The PDK used here is IHP SG13G2 with a modified .lib file: the timing, capacitance and power values were changed, while the .lef, .gds and wire RC files are unchanged. All results below are for the modified .lib, and differ from what the original PDK gives.

`config.mk`:
```
export PLATFORM = ihp-sg13g2
export DESIGN_NAME = calc_input_ctrl
export DESIGN_NICKNAME = d
export VERILOG_FILES = /design/src/rtl/calc_input_ctrl.sv
export SDC_FILE = /design/constraint.sdc
export NUM_CORES = 1
export LEC_CHECK = 0
export BUFFER_PORTS_ARGS = -buffer_cell sg13g2_buf_2
export CAP_MARGIN = 20
export CORE_MARGIN = 22
export CORE_UTILIZATION = 59
export DETAILED_ROUTE_END_ITERATION = 7
export LIB_FILES = /design/modified/sg13g2_stdcell_typ_1p20V_25C.lib
export PLACE_DENSITY = 0.88
export SYNTH_ARGS = -nofsm -noshare
export SYNTH_HDL_FRONTEND = slang
export SYNTH_SLANG_ARGS = --single-unit
```
`constraint.sdc`:
```
create_clock -name clk -period 1.4 [get_ports clk]
set_clock_uncertainty 0.1 [all_clocks]
set_input_delay 0.28 -clock clk [delete_from_list [all_inputs] [get_ports clk]]
set_output_delay 0.28 -clock clk [all_outputs]
set_load 0.005 [all_outputs]
```
`src/rtl/calc_input_ctrl.sv`:
```
`default_nettype none
// ============================================================================
// calc_input_ctrl : debounced operand/operation entry front end for the
//                   4-bit calculator. Optional macro: LIVE_OPERATION_EN.
// Revision 1.0
// ============================================================================
module calc_input_ctrl #(
   parameter int DEBOUNCE_CYCLES = 100000,
   parameter int CNT_W           = 17
) (
   input  logic       clk,
   input  logic       rst,
   input  logic [3:0] sw,
   input  logic       btn_next,
   input  logic       btn_clr,
   output logic [3:0] a,
   output logic [3:0] b,
   output logic [2:0] operation,
   output logic       en,
   output logic [1:0] step
);

   localparam logic [CNT_W-1:0] CNT_MAX = CNT_W'(DEBOUNCE_CYCLES - 1);

   typedef enum logic [1:0] {
      ST_A   = 2'd0,
      ST_B   = 2'd1,
      ST_OP  = 2'd2,
      ST_RUN = 2'd3
   } state_t;

   // Bit 0 carries btn_next, bit 1 carries btn_clr.
   logic [1:0] btn_meta, btn_sync;
   logic [3:0] sw_meta, sw_sync;
   logic [1:0] pulse;
   logic       nxt_p, clr_p;

   always_ff @(posedge clk) begin
      if (rst) begin
         btn_meta <= '0;
         btn_sync <= '0;
         sw_meta  <= '0;
         sw_sync  <= '0;
      end else begin
         btn_meta <= {btn_clr, btn_next};
         btn_sync <= btn_meta;
         sw_meta  <= sw;
         sw_sync  <= sw_meta;
      end
   end

   generate
      for (genvar i = 0; i < 2; i++) begin : g_db
         logic [CNT_W-1:0] cnt;
         logic             stable;
         logic             stable_d;

         always_ff @(posedge clk) begin
            if (rst) begin
               cnt      <= '0;
               stable   <= 1'b0;
               stable_d <= 1'b0;
            end else begin
               stable_d <= stable;
               if (btn_sync[i] == stable) begin
                  cnt <= '0;
               end else if (cnt == CNT_MAX) begin
                  stable <= btn_sync[i];
                  cnt    <= '0;
               end else begin
                  cnt <= cnt + 1'b1;
               end
            end
         end

         // Both terms are registered, so the pulse is glitch-free.
         assign pulse[i] = stable & ~stable_d;
      end
   endgenerate

   assign nxt_p = pulse[0];
   assign clr_p = pulse[1];

   state_t     state, state_nx;
   logic [3:0] a_nx, b_nx;
   logic [2:0] op_nx;
   logic       en_nx;

   always_ff @(posedge clk) begin
      if (rst) begin
         state     <= ST_A;
         a         <= '0;
         b         <= '0;
         operation <= '0;
         en        <= 1'b0;
      end else begin
         state     <= state_nx;
         a         <= a_nx;
         b         <= b_nx;
         operation <= op_nx;
         en        <= en_nx;
      end
   end

   always_comb begin
      state_nx = state;
      a_nx     = a;
      b_nx     = b;
      op_nx    = operation;
      en_nx    = en;
      if (clr_p) begin
         // Clear takes priority over a simultaneous next pulse.
         state_nx = ST_A;
         a_nx     = '0;
         b_nx     = '0;
         op_nx    = '0;
         en_nx    = 1'b0;
      end else if (nxt_p) begin
         case (state)
            ST_A: begin
               a_nx     = sw_sync;
               state_nx = ST_B;
            end
            ST_B: begin
               b_nx     = sw_sync;
               state_nx = ST_OP;
            end
            ST_OP: begin
               op_nx    = sw_sync[2:0];
               en_nx    = 1'b1;
               state_nx = ST_RUN;
            end
            default: begin
               en_nx    = 1'b0;
               state_nx = ST_A;
            end
         endcase
      end else begin
`ifdef LIVE_OPERATION_EN
         if (state == ST_RUN) begin
            op_nx = sw_sync[2:0];
         end
`endif
      end
   end

   assign step = state;

endmodule
`default_nettype wire

```
`ihp-sg13g2_excerpts/config.mk`:
```
# From ihp-sg13g2/config.mk (excerpt)
# The design's config.mk overrides what is set with ?=.
export DONT_USE_CELLS += \
sg13g2_lgcp_1 \
sg13g2_sighold \
sg13g2_slgcp_1 \
sg13g2_dfrbp_2
export IO_PLACER_V ?= Metal2
export IO_PLACER_H ?= Metal3
export MIN_ROUTING_LAYER    ?= Metal2
export MAX_ROUTING_LAYER    ?= Metal5
```
`ihp-sg13g2_excerpts/tech.lef`:
```
# From ihp-sg13g2/lef/sg13g2_tech.lef (excerpt)
LAYER Metal2
  TYPE ROUTING ;
  DIRECTION VERTICAL ;
  PITCH 0.48 ;
  WIDTH 0.20 ;
END Metal2
LAYER Metal3
  TYPE ROUTING ;
  DIRECTION HORIZONTAL ;
  PITCH 0.42 ;
  WIDTH 0.20 ;
END Metal3
LAYER Metal4
  TYPE ROUTING ;
  DIRECTION VERTICAL ;
  PITCH 0.48 ;
  WIDTH 0.20 ;
END Metal4
LAYER Metal5
  TYPE ROUTING ;
  DIRECTION HORIZONTAL ;
  PITCH 0.42 ;
  WIDTH 0.20 ;
END Metal5
# From ihp-sg13g2/lef/sg13g2_stdcell.lef (excerpt)
SITE CoreSite
  CLASS CORE ;
  SIZE 0.48 BY 3.78 ;
END CoreSite
```
`ihp-sg13g2_excerpts/setRC.tcl`:
```
# From ihp-sg13g2/setRC.tcl (excerpt)
# Resistance in kohm and capacitance in pF, per um of wire. Final timing uses extracted values instead.
set_layer_rc -layer Metal2 -resistance 2.53519E-03 -capacitance 1.69121E-04
set_layer_rc -layer Metal3 -resistance 1.54329E-03 -capacitance 1.82832E-04
set_layer_rc -layer Metal4 -resistance 6.31424E-04 -capacitance 1.66454E-04
set_layer_rc -layer Metal5 -resistance 6.84051E-04 -capacitance 8.57431E-05
set_wire_rc -signal -resistance 2.07259E-03 -capacitance 1.73072E-04
set_wire_rc -clock -resistance 2.48603E-03 -capacitance 1.44812E-04
```
`ihp-sg13g2_excerpts/modified/cells.lib`:
```
/* modified .lib (not the original values) */
/* An excerpt, not the whole library; the values are the modified ones that the flow read. It holds,
   for a selection of cell families, the type with the most instances after synthesis of run 1. It
   also covers part of the worst setup path after layout of run 1. Delay tables are given for some
   arcs of that path, cut to the rows and columns near its slews and loads. The other tables are
   samples, cut to their first index points. Everything else is left out. */
/* /design/modified/sg13g2_stdcell_typ_1p20V_25C.lib (modified) */
library (sg13g2_stdcell_typ_1p20V_25C) {
  delay_model : table_lookup;
  capacitive_load_unit (1,pf);
  leakage_power_unit : "1pW";
  time_unit : "1ns";
  voltage_unit : "1V";
  nom_voltage : 1.2;
  power_lut_template (POWER_7x7ds1) {
    variable_1 : input_transition_time;
    variable_2 : total_output_net_capacitance;
  }
  lu_table_template (TIMING_DELAY_7x7ds1) {
    variable_1 : input_net_transition;
    variable_2 : total_output_net_capacitance;
  }
  power_lut_template (passive_POWER_7x1ds1) {
    variable_1 : input_transition_time;
  }
  cell (sg13g2_a21o_1) {
    area : 12.7008;
    cell_leakage_power : 60.1525;
    pin (X) {
      direction : "output";
      function : "((A1*A2)+B1)";
      max_capacitance : 0.3;
      timing () {
        related_pin : "A1";
        timing_sense : positive_unate;
        timing_type : combinational;
        cell_rise (TIMING_DELAY_7x7ds1) {
          index_1 ("0.0186, 0.0966, 0.174");
          index_2 ("0.001, 0.0234");
          values ( \
            "0.0726918, 0.136314", \
            "0.104979, 0.168713", \
            "0.12786, 0.192605" \
          );
        }
      }
    }
    pin (A1) {
      direction : "input";
      capacitance : 0.00260888;
    }
    pin (A2) {
      direction : "input";
      capacitance : 0.00269505;
    }
    pin (B1) {
      direction : "input";
      capacitance : 0.00252636;
    }
  }
  cell (sg13g2_and2_1) {
    area : 9.072;
    cell_leakage_power : 114.216;
    pin (X) {
      direction : "output";
      function : "(A*B)";
      max_capacitance : 0.3;
      timing () {
        related_pin : "A";
        timing_sense : positive_unate;
        timing_type : combinational;
        cell_rise (TIMING_DELAY_7x7ds1) {
          index_1 ("0.0186, 0.0966");
          index_2 ("0.001, 0.0234, 0.039");
          values ( \
            "0.0702754, 0.143187, 0.189512", \
            "0.104396, 0.17834, 0.224584" \
          );
        }
      }
    }
    pin (A) {
      direction : "input";
      capacitance : 0.00264426;
    }
    pin (B) {
      direction : "input";
      capacitance : 0.00263756;
    }
  }
  cell (sg13g2_buf_1) {
    area : 7.2576;
    cell_leakage_power : 89.3568;
    pin (X) {
      direction : "output";
      function : "A";
      max_capacitance : 0.3;
      timing () {
        related_pin : "A";
        timing_sense : positive_unate;
        timing_type : combinational;
        cell_rise (TIMING_DELAY_7x7ds1) {
          index_1 ("0.174, 0.3294");
          index_2 ("0.001, 0.0234");
          values ( \
            "0.104826, 0.172487", \
            "0.134237, 0.204731" \
          );
        }
      }
    }
    pin (A) {
      direction : "input";
      capacitance : 0.00226339;
    }
  }
  cell (sg13g2_dfrbpq_1) {
    area : 48.9888;
    cell_leakage_power : 428.833;
    pin (Q) {
      direction : "output";
      function : "IQ";
      max_capacitance : 0.3;
      timing () {
        related_pin : "CLK";
        timing_sense : non_unate;
        timing_type : rising_edge;
        cell_fall (TIMING_DELAY_7x7ds1) {
          index_1 ("0.0186, 0.0966");
          index_2 ("0.001, 0.0234, 0.039, 0.0648");
          values ( \
            "0.109542, 0.148474, 0.173049, 0.21361", \
            "0.136245, 0.175266, 0.199938, 0.240478" \
          );
        }
      }
    }
    pin (CLK) {
      direction : "input";
      capacitance : 0.00329592;
      internal_power () {
        rise_power (passive_POWER_7x1ds1) {
          index_1 ("0.0186, 0.0966, 0.174");
          values ( \
            "0.0164597, 0.0158841, 0.0159235" \
          );
        }
      }
    }
    pin (D) {
      direction : "input";
      capacitance : 0.00168935;
    }
    pin (RESET_B) {
      direction : "input";
      capacitance : 0.00605313;
    }
    ff (IQ,IQN) {
      clear : "RESET_B'";
      clocked_on : "CLK";
      next_state : "D";
    }
  }
  cell (sg13g2_inv_1) {
    area : 5.4432;
    cell_leakage_power : 24.5712;
    pin (Y) {
      direction : "output";
      function : "!(A)";
      max_capacitance : 0.3;
      timing () {
        related_pin : "A";
        timing_sense : negative_unate;
        timing_type : combinational;
        cell_rise (TIMING_DELAY_7x7ds1) {
          index_1 ("0.0186, 0.0966");
          index_2 ("0.001, 0.0234, 0.039");
          values ( \
            "0.0146009, 0.0602768, 0.0909773", \
            "0.0282817, 0.0904391, 0.122363" \
          );
        }
      }
    }
    pin (A) {
      direction : "input";
      capacitance : 0.00332624;
    }
  }
  cell (sg13g2_mux2_1) {
    area : 18.144;
    cell_leakage_power : 103.462;
    pin (X) {
      direction : "output";
      function : "(!S*A0)+(S*A1)";
      max_capacitance : 0.3;
      timing () {
        related_pin : "A0";
        timing_sense : positive_unate;
        timing_type : combinational;
        cell_rise (TIMING_DELAY_7x7ds1) {
          index_1 ("0.0186, 0.0966, 0.174");
          index_2 ("0.001, 0.0234");
          values ( \
            "0.06221, 0.117818", \
            "0.0901744, 0.146045", \
            "0.109204, 0.165778" \
          );
        }
      }
    }
    pin (A0) {
      direction : "input";
      capacitance : 0.00239127;
    }
    pin (A1) {
      direction : "input";
      capacitance : 0.00248076;
    }
    pin (S) {
      direction : "input";
      capacitance : 0.00434327;
    }
  }
  cell (sg13g2_nand4_1) {
    area : 10.8864;
    cell_leakage_power : 55.8588;
    pin (Y) {
      direction : "output";
      function : "!(A*B*C*D)";
      max_capacitance : 0.3;
      timing () {
        related_pin : "D";
        timing_sense : negative_unate;
        timing_type : combinational;
        cell_fall (TIMING_DELAY_7x7ds1) {
          index_1 ("0.0966, 0.174");
          index_2 ("0.001, 0.0234");
          values ( \
            "0.113146, 0.301584", \
            "0.13156, 0.325973" \
          );
        }
      }
    }
    pin (A) {
      direction : "input";
      capacitance : 0.00324426;
    }
    pin (B) {
      direction : "input";
      capacitance : 0.00340168;
    }
    pin (C) {
      direction : "input";
      capacitance : 0.00342285;
    }
    pin (D) {
      direction : "input";
      capacitance : 0.00338925;
    }
  }
  cell (sg13g2_nor2_1) {
    area : 7.2576;
    cell_leakage_power : 42.291;
    pin (Y) {
      direction : "output";
      function : "!(A+B)";
      max_capacitance : 0.3;
      timing () {
        related_pin : "A";
        timing_sense : negative_unate;
        timing_type : combinational;
        cell_fall (TIMING_DELAY_7x7ds1) {
          index_1 ("0.0966, 0.174");
          index_2 ("0.001, 0.0234");
          values ( \
            "0.0596666, 0.142967", \
            "0.077155, 0.184028" \
          );
        }
      }
      internal_power () {
        related_pin : "B";
        rise_power (POWER_7x7ds1) {
          index_1 ("0.0186, 0.0966");
          index_2 ("0.001, 0.0234");
          values ( \
            "0.00264085, 0.00313479", \
            "0.00254223, 0.00283533" \
          );
        }
      }
    }
    pin (A) {
      direction : "input";
      capacitance : 0.00258458;
    }
    pin (B) {
      direction : "input";
      capacitance : 0.0024812;
    }
  }
  cell (sg13g2_nor4_2) {
    area : 21.7728;
    pin (Y) {
      direction : "output";
      function : "!(A+B+C+D)";
      max_capacitance : 0.6;
      timing () {
        related_pin : "B";
        timing_sense : negative_unate;
        timing_type : combinational;
        cell_rise (TIMING_DELAY_7x7ds1) {
          index_1 ("0.0186, 0.0966");
          index_2 ("0.001, 0.0468, 0.078");
          values ( \
            "0.123426, 0.442202, 0.656239", \
            "0.152856, 0.473173, 0.687638" \
          );
        }
      }
    }
    pin (A) {
      direction : "input";
      capacitance : 0.00489505;
    }
    pin (B) {
      direction : "input";
      capacitance : 0.00485959;
    }
    pin (C) {
      direction : "input";
      capacitance : 0.00482125;
    }
    pin (D) {
      direction : "input";
      capacitance : 0.00470387;
    }
  }
  cell (sg13g2_o21ai_1) {
    area : 9.072;
    cell_leakage_power : 101.312;
    pin (Y) {
      direction : "output";
      function : "!((A1+A2)*B1)";
      max_capacitance : 0.3;
      timing () {
        related_pin : "A1";
        timing_sense : negative_unate;
        timing_type : combinational;
        cell_rise (TIMING_DELAY_7x7ds1) {
          index_1 ("0.0966, 0.174");
          index_2 ("0.0234, 0.039");
          values ( \
            "0.263713, 0.374582", \
            "0.292278, 0.403553" \
          );
        }
      }
    }
    pin (A1) {
      direction : "input";
      capacitance : 0.003911;
    }
    pin (A2) {
      direction : "input";
      capacitance : 0.0038751;
    }
    pin (B1) {
      direction : "input";
      capacitance : 0.00372317;
    }
  }
  cell (sg13g2_tiehi) {
    area : 7.2576;
    cell_leakage_power : 31.3557;
    pin (L_HI) {
      direction : "output";
      function : "1";
    }
  }
  cell (sg13g2_xnor2_1) {
    area : 14.5152;
    cell_leakage_power : 134.389;
    pin (Y) {
      direction : "output";
      function : "!(A^B)";
      max_capacitance : 0.3;
      timing () {
        related_pin : "A";
        timing_sense : non_unate;
        timing_type : combinational;
        cell_rise (TIMING_DELAY_7x7ds1) {
          index_1 ("0.0186, 0.0966, 0.174");
          index_2 ("0.001, 0.0234");
          values ( \
            "0.0380773, 0.13049", \
            "0.0573565, 0.153008", \
            "0.069333, 0.172457" \
          );
        }
      }
      internal_power () {
        related_pin : "B";
        rise_power (POWER_7x7ds1) {
          index_1 ("0.0186, 0.0966, 0.174");
          index_2 ("0.001, 0.0234");
          values ( \
            "0.00875013, 0.00871376", \
            "0.00837922, 0.00855263", \
            "0.00838536, 0.00856797" \
          );
        }
      }
    }
    pin (A) {
      direction : "input";
      capacitance : 0.00460987;
    }
    pin (B) {
      direction : "input";
      capacitance : 0.00417241;
    }
  }
}
```
(results with the modified .lib)
# [Cells and area after synthesis of run 1, for the excerpt's cell types]
[synth_cells_by_type] cell_type="dfrbpq_1" n=64 total_area_um2=3135.3
[synth_cells_by_type] cell_type="nor2_1" n=41 total_area_um2=297.6
[synth_cells_by_type] cell_type="xnor2_1" n=24 total_area_um2=348.4
[synth_cells_by_type] cell_type="and2_1" n=15 total_area_um2=136.1
[synth_cells_by_type] cell_type="mux2_1" n=13 total_area_um2=235.9
[synth_cells_by_type] cell_type="nand4_1" n=12 total_area_um2=130.6
[synth_cells_by_type] cell_type="inv_1" n=7 total_area_um2=38.1
[synth_cells_by_type] cell_type="buf_1" n=5 total_area_um2=36.3
[synth_cells_by_type] cell_type="nor4_2" n=2 total_area_um2=43.5
[synth_cells_by_type] cell_type="a21o_1" n=2 total_area_um2=25.4
[synth_cells_by_type] cell_type="o21ai_1" n=2 total_area_um2=18.1
[synth_cells_by_type] cell_type="tiehi" n=1 total_area_um2=7.3
[synth_cells_by_type] cell_type="types not in the excerpt (13)" n=78 total_area_um2=809.2
[synth_cells_by_type] cell_type="all cells" n=266 total_area_um2=5261.8

# [Slew, load and delay along the final worst setup path of run 1]
# Loads are pin plus wire capacitance. Wire resistance can move a delay away from a plain table lookup.
[layout_path_start] path_type="register to register" launch_clk_at_ns=0.3328
[layout_path_arcs] cell_type="dfrbpq_1" arc="CLK to Q" edge_in_out="rise to fall" wire_delay_in_ns=0.0000 input_slew_ns=0.0335 fanout=6 output_load_pF=0.0323 arc_delay_ns=0.1674
[layout_path_arcs] cell_type="nor4_2" arc="B to Y" edge_in_out="fall to rise" wire_delay_in_ns=0.0004 input_slew_ns=0.0742 fanout=1 output_load_pF=0.0060 arc_delay_ns=0.1794
[layout_path_arcs] cell_type="nand4_1" arc="D to Y" edge_in_out="rise to fall" wire_delay_in_ns=0.0001 input_slew_ns=0.1326 fanout=2 output_load_pF=0.0080 arc_delay_ns=0.1814
[layout_path_arcs] cell_type="o21ai_1" arc="A1 to Y" edge_in_out="fall to rise" wire_delay_in_ns=0.0001 input_slew_ns=0.1287 fanout=7 output_load_pF=0.0254 arc_delay_ns=0.2895
[layout_path_arcs] cell_type="buf_1" arc="A to X" edge_in_out="rise to rise" wire_delay_in_ns=0.0004 input_slew_ns=0.2846 fanout=6 output_load_pF=0.0211 arc_delay_ns=0.1880
[layout_path_arcs] cell_type="nor2_1" arc="A to Y" edge_in_out="rise to fall" wire_delay_in_ns=0.0001 input_slew_ns=0.0972 fanout=1 output_load_pF=0.0024 arc_delay_ns=0.0649
[layout_capture] t_arrival_ns=1.4044 required_ns=1.5482 slack_ns=0.1438

(results with the modified .lib)
==> results of run 1 <==
state kept, by name, indices dropped and copies added (netlist names), 3 cells and up:
name / flops
a: 4
b: 4
g_db.cnt: 34
operation: 3
sw_meta: 4
sw_sync: 4
cell type report:
| type | instances | area, um^2 | area share |
|---|---|---|---|
| tie cells | 64 | 464 | 0.0723 |
| inverters | 7 | 38.1 | 0.00593 |
| multi-input cells | 187 | 2010 | 0.313 |
| flip-flops and latches | 64 | 3140 | 0.488 |
| repair buffers | 40 | 383 | 0.0596 |
| clock buffers | 17 | 392 | 0.0610 |
metrics by stage:
step / setup slack [ns] / hold slack [ns] / instances
5_1_grt: 0.0371 / 0.0353 / 379
4_1_cts: 0.135 / 0.0384 / 379
3_3_place_gp: 0.178 / 0.101 / 356
2_1_floorplan: 0.297 / 0.0999 / 329
6_report: 0.144 / 0.0461 / 379
3_5_place_dp: 0.158 / 0.104 / 356
synthesized netlist by cell type, drive strengths merged:
master	n
dfrbpq	64
inv	7
mux2	13
tiehi	1
nand2	8
a21oi	2
nor2	41
nor3	7
nand3b	2
nor2b	22
xor2	11
and4	3
o21ai	2
and2	15
buf	7
nand4	12
nand3	10
nor4	10
xnor2	24
nand2b	3
a21o	2
worst reg2reg max path: cells and delay by family (launching register included):
family	cells	stage delay, ns
flip-flops	1	0.17
buffers and inverters	1	0.19
AND/OR/NAND/NOR	3	0.43
AO/OA/AOI/OAI	1	0.29
worst max path at each step:
stage | startpoint | endpoint | slack, ns
finish | g_db[1].cnt[11] | g_db[1].cnt[8] | 0.14
global route | g_db[1].cnt[0] | g_db[1].cnt[3] | 0.04
CTS | g_db[1].cnt[11] | g_db[1].cnt[8] | 0.13
detailed placement | g_db[1].cnt[11] | g_db[1].cnt[8] | 0.16
global placement | g_db[1].cnt[11] | g_db[1].cnt[8] | 0.18
floorplan | g_db[0].cnt[1] | g_db[0].cnt[14] | 0.30
metal layers:
metal	wire, um	up-vias	track usage	share of wire
Metal4	97	0	0	0.013
Metal5	0	-	0	0
Metal1	-	1104	-	-
Metal2	4890	842	0.176	0.63
Metal3	2740	20	0.0775	0.35
kinds of logic after synthesis:
logic type             after synthesis  synth area share
other                                1           0.00138
AND/OR/NAND/NOR                    133             0.229
buffers and inverters               14            0.0203
multiplexers                        13            0.0448
AO/OA/AOI/OAI                        6            0.0117
XOR/XNOR                            35            0.0966
flip-flops                          64             0.596
report_power, final:
group	total (uW)	internal [uW]	switching [uW]
clock	1590	1070	516
sequential	3720	3710	5.57
combinational	76.9	34.6	42.2
total	5380	4820	564
==> impl_metrics.csv, run 1 <==
group,metric,value,unit
setup_path,r2r-start,"g_db[1].cnt[11]",
sta,slew_headroom,0.870,
sta,hold_viol,0,
final_layout,design_area,0.00642,mm^2
cts,cts_sinks,64,
route,drc,0,
power_and_ir_drop,vdd_ir_drop_max,6800,uV
final_layout,syn_to_final_growth,22.1,%
min_path,hold_path_startpoint,"rst",
run,cap_violations,0,
power_and_ir_drop,powerDensity,838,mW/mm^2
setup_path,ff2ff_setup_slack,0.14,ns
setup_path,critical-path-max-stage-delay,0.29,ns
setup_path,cp-end-kind,"flop",
sta,finalSetupViolCount,0,
placement,hpwl,5710,um
status,status,"finished, violations left",
global_route,first_global_vias,1989,
yosys,synth_top_area_share,0.596,
cts,ctsHoldBuffers,6,
sta,rsz0062_at_grt,"false",
setup_path,crit_family,"simple AND/OR/NAND/NOR gates",
status,violations,"fanout limit",
floorplan,core_area,0.00853,mm^2
final_layout,final_util,0.753,
final_layout,num-fill-cells,325,
final_layout,antennaDiodeCount,0,
setup_path,timing.rr.end,"g_db[1].cnt[8]",
setup_path,path_depth,5,
cts,htree_num_levels,4,
cts,cts_resized,0,
yosys,synthesis.area,0.00526,mm^2
power_and_ir_drop,power,5380,uW
yosys,ys_seq_area_frac,0.596,
sta,drv_fanout,1,
floorplan,ioPinCount,22,
global_route,grt-ovfl-total,0,
route,vias_per_cell,5.19,
floorplan,rows,24,
yosys,yosys_warnings,1,
sta,finalCritPeriodShare,0.897,
yosys,synth-seq-cells,64,
floorplan,taps,0,
min_path,min_to,"g_db[0].stable_d",
cts,cts_buffer_depth,2,
sta,max_freq,0.796,GHz
setup_path,start_kind,"flop",
setup_path,worst-endpoint-arrival,1.40,ns
placement,gp_congestion,0.489,
yosys,ys_types,25,
min_path,whs_path_depth,2,
route,dr.first_iter.drc_count,90,
setup_path,path_class,"reg2reg",
final_layout,final_layout_size_suffix_gt1_frac,0.111,
yosys,synthCells,266,
placement,port-buffer-count,21,
setup_path,cp.required,1.55,ns
yosys,yosysTopAreaCell,"dfrbpq_1",
cts,clk_latency,0.33,ns
global_route,antenna_found_initial,0,
route,num_vias,1966,
power_and_ir_drop,p_leak,0.109,uW
route,dr.pass1.iters,4,
global_route,grt_max_degree,17,
cts,numCtsBuffers,17,
route,post_drt_wl_per_cell,20.4,um
yosys,avgSynthCellArea,19.8,um^2
floorplan,dieArea,0.0192,mm^2
sta,finalCriticalPeriod,1.26,ns
cts,clk_pin_slew,0.03,ns
cts,cts_tree,"done",
floorplan,initial_core_util,0.616,
global_route,grt_pass1_wl,12500,um
setup_path,crit_path_cell_trace,"nor4_2 > nand4_1 > o21ai_1 > buf_1 > nor2_1",
final_layout,final_cell_mix,"dfrbpq_1 (64), tiehi (64), nor2_1 (41)",
floorplan,fp.dieW,138,um
global_route,grt_usage,0.0603,
floorplan,die_h,138,um
final_layout,nets,389,
cts,cts_root_buffer,"buf_4",
sta,drv_slew,0,
sta,totalNegativeSetupSlack,0,ns
placement,place_area,0.00593,mm^2
cts,post_cts.repair.setup_buffers,0,
setup_path,crit_path_top_delay_cell,"o21ai_1",
route,detail-route-antenna-nets,0,
setup_path,crit_buf_inv,1,
setup_path,path_max_fanout,7,
sta,worstMarginPinSlew,0.326,ns
setup_path,rr_worst_depth,5,
route,routed_wirelength,7730,um
min_path,hold_path.class,"in2reg",
yosys,ys_top_cells_by_area,"dfrbpq_1 (60%), xnor2_1 (6.6%), nor2_1 (5.7%)",
No activity file was read; power rests on OpenSTA's default activity.
==> run 2, diff against run 1 <==
--- a/config.mk
+++ b/config.mk
@@ -7,11 +7,13 @@
 export LEC_CHECK = 0
 export BUFFER_PORTS_ARGS = -buffer_cell sg13g2_buf_2
 export CAP_MARGIN = 20
+export CELL_PAD_IN_SITES_DETAIL_PLACEMENT = 1
+export CELL_PAD_IN_SITES_GLOBAL_PLACEMENT = 2
 export CORE_MARGIN = 22
-export CORE_UTILIZATION = 59
+export CORE_UTILIZATION = 42
 export DETAILED_ROUTE_END_ITERATION = 7
 export LIB_FILES = /design/modified/sg13g2_stdcell_typ_1p20V_25C.lib
-export PLACE_DENSITY = 0.88
+export PLACE_DENSITY = 0.87
 export SYNTH_ARGS = -nofsm -noshare
 export SYNTH_HDL_FRONTEND = slang
 export SYNTH_SLANG_ARGS = --single-unit
(results with the modified .lib)
==> run 2 against run 1 <==
  * The flow still finishes with violations (fanout limit)
  * Utilization decreased by 22 points
  * Worst hold slack gained 0.063 ns
  * Clock power is essentially flat
  * Final cell count rose by 1.3%
  * Largest cell class unchanged
  * Register-to-register slack gained 0.04 ns
  * Sequential cell count is the same
  * Critical path depth increased by 1
==> impl_metrics.csv, run 2 (same netlist as run 1, synthesis figures left out) <==
group,metric,value,unit
sta,finalSetupViolCount,0,
setup_path,crit_path_cell_trace,"and4_2 > nand4_1 > o21ai_1 > buf_2 > buf_2 > nor2_1",
sta,max_freq,0.821,GHz
floorplan,taps,0,
sta,finalCriticalPeriod,1.22,ns
setup_path,start_kind,"flop",
route,drc,0,
placement,port-buffer-count,21,
floorplan,die_h,156,um
global_route,grt_usage,0.0495,
setup_path,ff2ff_setup_slack,0.18,ns
final_layout,num-fill-cells,816,
final_layout,design_area,0.00649,mm^2
sta,totalNegativeSetupSlack,0,ns
route,dr.pass1.iters,4,
min_path,hold_path_startpoint,"sw_meta[0]",
cts,cts_tree,"done",
placement,gp_congestion,0.473,
sta,timing.hold.ws,0.109,ns
cts,numCtsBuffers,17,
cts,clk_latency,0.34,ns
cts,cts_root_buffer,"buf_4",
final_layout,largest_register_ffs,34,
power_and_ir_drop,clkPwrFrac,0.296,
sta,drv_fanout,1,
floorplan,dieArea,0.0243,mm^2
min_path,min_to,"sw_sync[0]",
sta,hold_viol,0,
route,dr_wl_metal4,87,um
power_and_ir_drop,p_comb_frac,0.015,
sta,drv_slew,0,
route,routed_wirelength,8000,um
route,num_vias,1957,
placement,place_area,0.00597,mm^2
floorplan,ioPinCount,22,
power_and_ir_drop,p_leak,0.206,uW
final_layout,final_layout_size_suffix_gt1_frac,0.117,
floorplan,fp.dieW,156,um
setup_path,path_class,"reg2reg",
floorplan,core_area,0.0123,mm^2
sta,fin_ws,0.183,ns
setup_path,timing.rr.end,"g_db[0].cnt[0]",
route,detail-route-antenna-nets,0,
run,cap_violations,0,
global_route,first_global_vias,2174,
placement,post-place-ws,0.0537,ns
sta,slew_headroom,0.864,
power_and_ir_drop,vdd_ir_drop_max,11900,uV
cts,cts_buffer_depth,2,
min_path,hold_path.class,"reg2reg",
route,wl_metal2,4840,um
setup_path,rr_worst_depth,6,
power_and_ir_drop,powerDensity,831,mW/mm^2
final_layout,regMostFlops,"g_db.cnt",
setup_path,r2r-start,"g_db[0].cnt[1]",
final_layout,nets,394,
final_layout,syn_to_final_growth,23.3,%
power_and_ir_drop,swShare,0.105,
floorplan,rows,29,
power_and_ir_drop,seq_power_share,0.689,
sta,finalCritPeriodShare,0.870,
setup_path,cp-end-kind,"flop",
setup_path,crit_top_cell,"buf_2",
global_route,grt_pass1_wl,13200,um
floorplan,initial_core_util,0.429,
status,status,"finished, violations left",
setup_path,critical-path-max-stage-delay,0.24,ns
cts,htree_num_levels,4,
global_route,grt-ovfl-total,0,
setup_path,cp.required,1.55,ns
placement,hpwl,5840,um
power_and_ir_drop,power,5390,uW
sta,rsz0062_at_grt,"false",
global_route,grt_max_degree,17,
power_and_ir_drop,p_switching,569,uW
cts,cts_sinks,64,
route,dr.first_iter.drc_count,95,
setup_path,crit_path_top_delay_cell,"and4_2",
cts,cts_resized,0,
global_route,antenna_found_initial,0,
route,vias_per_cell,5.10,
final_layout,final_cell_mix,"dfrbpq_1 (64), tiehi (64), nor2_1 (41)",
route,dr_wl_metal3,3070,um
cts,clk_pin_slew,0.03,ns
power_and_ir_drop,p_int,4820,uW
sta,worstMarginPinSlew,0.342,ns
route,post_drt_wl_per_cell,20.8,um
status,violations,"fanout limit",
final_layout,antennaDiodeCount,0,
setup_path,path_max_fanout,5,
setup_path,worst-endpoint-arrival,1.37,ns
min_path,whs_path_depth,1,
==> run 2: timing repair <==
item                                    CTS  global route
hold buffers                              7             0
setup buffers                             0             2
endpoints found under the setup margin    0             8
hold endpoints to repair                  7             0
==> run 2: cell type report <==
cell class / instances / area [um^2] / share of cell area
tie: 64 / 464 / 0.0716
sequential: 64 / 3140 / 0.483
clock buffer: 17 / 392 / 0.0604
multi-input combinational: 187 / 2010 / 0.310
inverter: 7 / 38.1 / 0.00587
timing repair buffer: 45 / 448 / 0.0691
==> run 2: how the worst max path moves through the flow <==
stage / slack (ns) / endpoint / cells after the start / start
2_1_floorplan: 0.30 / g_db[0].cnt[14] / 5 / g_db[0].cnt[1]
3_3_place_gp: 0.13 / g_db[0].cnt[10] / 5 / g_db[0].cnt[1]
3_5_place_dp: 0.05 / g_db[0].cnt[10] / 5 / g_db[0].cnt[1]
4_1_cts: 0.05 / g_db[0].cnt[15] / 5 / g_db[0].cnt[1]
5_1_grt: 0.1 / g_db[0].cnt[0] / 6 / g_db[0].cnt[1]
6_report: 0.18 / g_db[0].cnt[0] / 6 / g_db[0].cnt[1]
==> run 2: per-stage QoR <==
stage,cells,utilization
floorplan,329,-
global placement,358,0.487
detailed placement,358,0.487
CTS,382,0.528
global route,384,0.529
finish,384,0.529
==> run 2: power by group through the flow <==
| stage | logic [uW] | clock network (uW) | registers (uW) |
|---|---|---|---|
| global placement | 61.6 | 0 | 3750 |
| detailed placement | 62.8 | 0 | 3750 |
| CTS | 77.2 | 1630 | 3710 |
| finish | 82.1 | 1600 | 3720 |
| global route | 92.9 | 1720 | 3710 |
| floorplan | 47.0 | 0 | 3750 |
==> run 2: critical path: cells and delay by family (launching register included) <==
| kind | cells | cell delay, ns |
|---|---|---|
| and+or+nand+nor | 3 | 0.43 |
| buffers and inverters | 2 | 0.26 |
| AOI/OAI and AO/OA | 1 | 0.17 |
| DFF | 1 | 0.16 |
==> run 2: per-layer routing <==
metal / share of wire / GRT usage / up-vias
Metal1: - / - / 1116
Metal2: 0.60 / 0.136 / 827
Metal3: 0.38 / 0.0702 / 14
Metal4: 0.011 / 0.000574 / 0
Metal5: 0 / 0 / -
==> run 3, diff against run 2 <==
--- a/config.mk
+++ b/config.mk
@@ -13,7 +13,8 @@
 export CORE_UTILIZATION = 42
 export DETAILED_ROUTE_END_ITERATION = 7
 export LIB_FILES = /design/modified/sg13g2_stdcell_typ_1p20V_25C.lib
-export PLACE_DENSITY = 0.87
+export PLACE_DENSITY_LB_ADDON = 0.1
+export SETUP_SLACK_MARGIN = 0.2
 export SYNTH_ARGS = -nofsm -noshare
 export SYNTH_HDL_FRONTEND = slang
 export SYNTH_SLANG_ARGS = --single-unit
(results with the modified .lib)
==> run 3 against run 2 <==
  * The flow still finishes with violations (fanout limit)
  * Combinational power down 7.7%
  * First-iteration DRC count fell by 43%
  * Global-route usage fell by 0.35 points
  * Non-clock buffer count increased by 2
  * Largest cell class unchanged
  * Largest power group unchanged
  * Highest routed layer unchanged
==> impl_metrics.csv, run 3 (same netlist as run 1, synthesis figures left out) <==
group,metric,value,unit
final_layout,design_area,0.00649,mm^2
setup_path,cp.required,1.55,ns
sta,worstMarginPinSlew,0.257,ns
final_layout,num-fill-cells,811,
global_route,grt_max_degree,17,
final_layout,regMostFlops,"g_db.cnt",
sta,finalSetupViolCount,0,
route,drc,0,
setup_path,ff2ff_setup_slack,0.27,ns
sta,rsz0062_at_grt,"true",
global_route,grt-ovfl-total,0,
setup_path,path_class,"reg2reg",
cts,htree_num_levels,4,
global_route,grt_usage,0.0460,
setup_path,r2r-start,"g_db[1].cnt[0]",
placement,hpwl,5500,um
sta,hold_viol,0,
final_layout,antennaDiodeCount,0,
sta,max_freq,0.887,GHz
route,dr.pass1.iters,4,
final_layout,final_cell_mix,"tiehi (64), dfrbpq_1 (63), nor2_1 (41)",
run,cap_violations,0,
placement,place_area,0.00595,mm^2
sta,totalNegativeSetupSlack,0,ns
placement,port-buffer-count,21,
cts,cts_root_buffer,"buf_4",
power_and_ir_drop,p_leak,0.206,uW
cts,cts_tree,"done",
min_path,whs_path_depth,2,
floorplan,ioPinCount,22,
floorplan,core_area,0.0123,mm^2
route,vias_per_cell,5.01,
final_layout,largest_register_ffs,34,
sta,drv_fanout,1,
global_route,first_global_vias,2170,
floorplan,taps,0,
setup_path,start_kind,"flop",
floorplan,dieArea,0.0243,mm^2
status,status,"finished, violations left",
floorplan,rows,29,
sta,drv_slew,0,
sta,finalCriticalPeriod,1.13,ns
cts,clk_pin_slew,0.03,ns
route,num_vias,1933,
global_route,antenna_found_initial,0,
setup_path,cp-end-kind,"flop",
cts,cts_buffer_depth,2,
status,violations,"fanout limit",
cts,clk_latency,0.33,ns
final_layout,final_layout_size_suffix_gt1_frac,0.124,
final_layout,layout_commonest_cell,"tiehi",
min_path,min_to,"g_db[0].stable_d",
setup_path,path_max_fanout,8,
power_and_ir_drop,vdd_ir_drop_max,12300,uV
global_route,grt_pass1_wl,12600,um
sta,finalCritPeriodShare,0.805,
cts,cts_sinks,64,
min_path,hold_path.class,"in2reg",
cts,numCtsBuffers,17,
floorplan,initial_core_util,0.429,
sta,slew_headroom,0.897,
route,routed_wirelength,7340,um
power_and_ir_drop,powerDensity,829,mW/mm^2
min_path,hold_path_startpoint,"rst",
setup_path,timing.rr.end,"g_db[1].cnt[3]",
route,detail-route-antenna-nets,0,
setup_path,worst-endpoint-arrival,1.27,ns
placement,gp_congestion,0.476,
final_layout,nets,396,
route,dr.first_iter.drc_count,54,
final_layout,syn_to_final_growth,23.4,%
setup_path,rr_worst_depth,5,
floorplan,die_h,156,um
floorplan,fp.dieW,156,um
route,post_drt_wl_per_cell,19.0,um
## run 3: cell types whose count changed in the layout (fill, tap and decap cells not counted)
cell	change
buf_8	-1
buf_4	+1
buf_2	+2
dlygate4sd3_1	-1
dfrbpq_1	-1
buf_1	+1
dfrbpq_2	+1
## run 3: final cells by class
type	count	area, um^2	area share
Sequential cell	64	3140	0.483
Multi-Input combinational cell	187	2010	0.310
Tie cell	64	464	0.0715
Timing Repair Buffer	47	448	0.0690
Clock buffer	17	392	0.0604
Inverter	7	38.1	0.00587
## run 3: worst max-delay path, cell delays in order, from the launching register on
cell and delay [ns]:
dfrbpq_1 0.17, and4_2 0.22, nand3_1 0.12, o21ai_1 0.21, buf_2 0.18, nor2_1 0.06
## run 3: timing repair
item,4_1_cts,5_1_grt
hold buffers,6,0
setup buffers,0,5
resized for setup,0,5
endpoints found under the hold margin,6,0
setup endpoints to repair,0,27
## run 3: how the worst max path moves through the flow
| stage | cells after the start | endpoint | slack, ns | start |
|---|---|---|---|---|
| 3_3_place_gp | 5 | g_db[1].cnt[3] | 0.23 | g_db[1].cnt[11] |
| 5_1_grt | 5 | g_db[1].cnt[9] | 0.16 | g_db[1].cnt[8] |
| 3_5_place_dp | 5 | g_db[1].cnt[9] | 0.22 | g_db[1].cnt[1] |
| 4_1_cts | 5 | g_db[1].cnt[9] | 0.21 | g_db[1].cnt[1] |
| 2_1_floorplan | 5 | g_db[0].cnt[14] | 0.30 | g_db[0].cnt[1] |
| 6_report | 5 | g_db[1].cnt[3] | 0.27 | g_db[1].cnt[0] |
## run 3: metal layers
layer,part of all wire,wire length (um),GRT usage
Metal5,0,0,0
Metal2,0.59,4340,0.119
Metal4,0.0027,20,0
Metal3,0.41,2980,0.0713
## run 3: through the flow
stage / util / setup WS, ns / total power, uW / std cells / hold WS, ns
after floorplan: - / 0.297 / 3800 / 329 / 0.0999
after global placement: 0.485 / 0.232 / 3810 / 358 / 0.101
after detailed placement: 0.485 / 0.215 / 3810 / 358 / 0.103
after CTS: 0.525 / 0.205 / 5420 / 381 / 0.0284
after global routing: 0.530 / 0.156 / 5500 / 386 / 0.0190
final: 0.530 / 0.273 / 5380 / 386 / 0.0235
## run 3: report_power, final
group	switching [uW]	internal (uW)
Sequential	5.05	3710
Clock	520	1070
Combinational	40.2	35.6
Total	565	4820
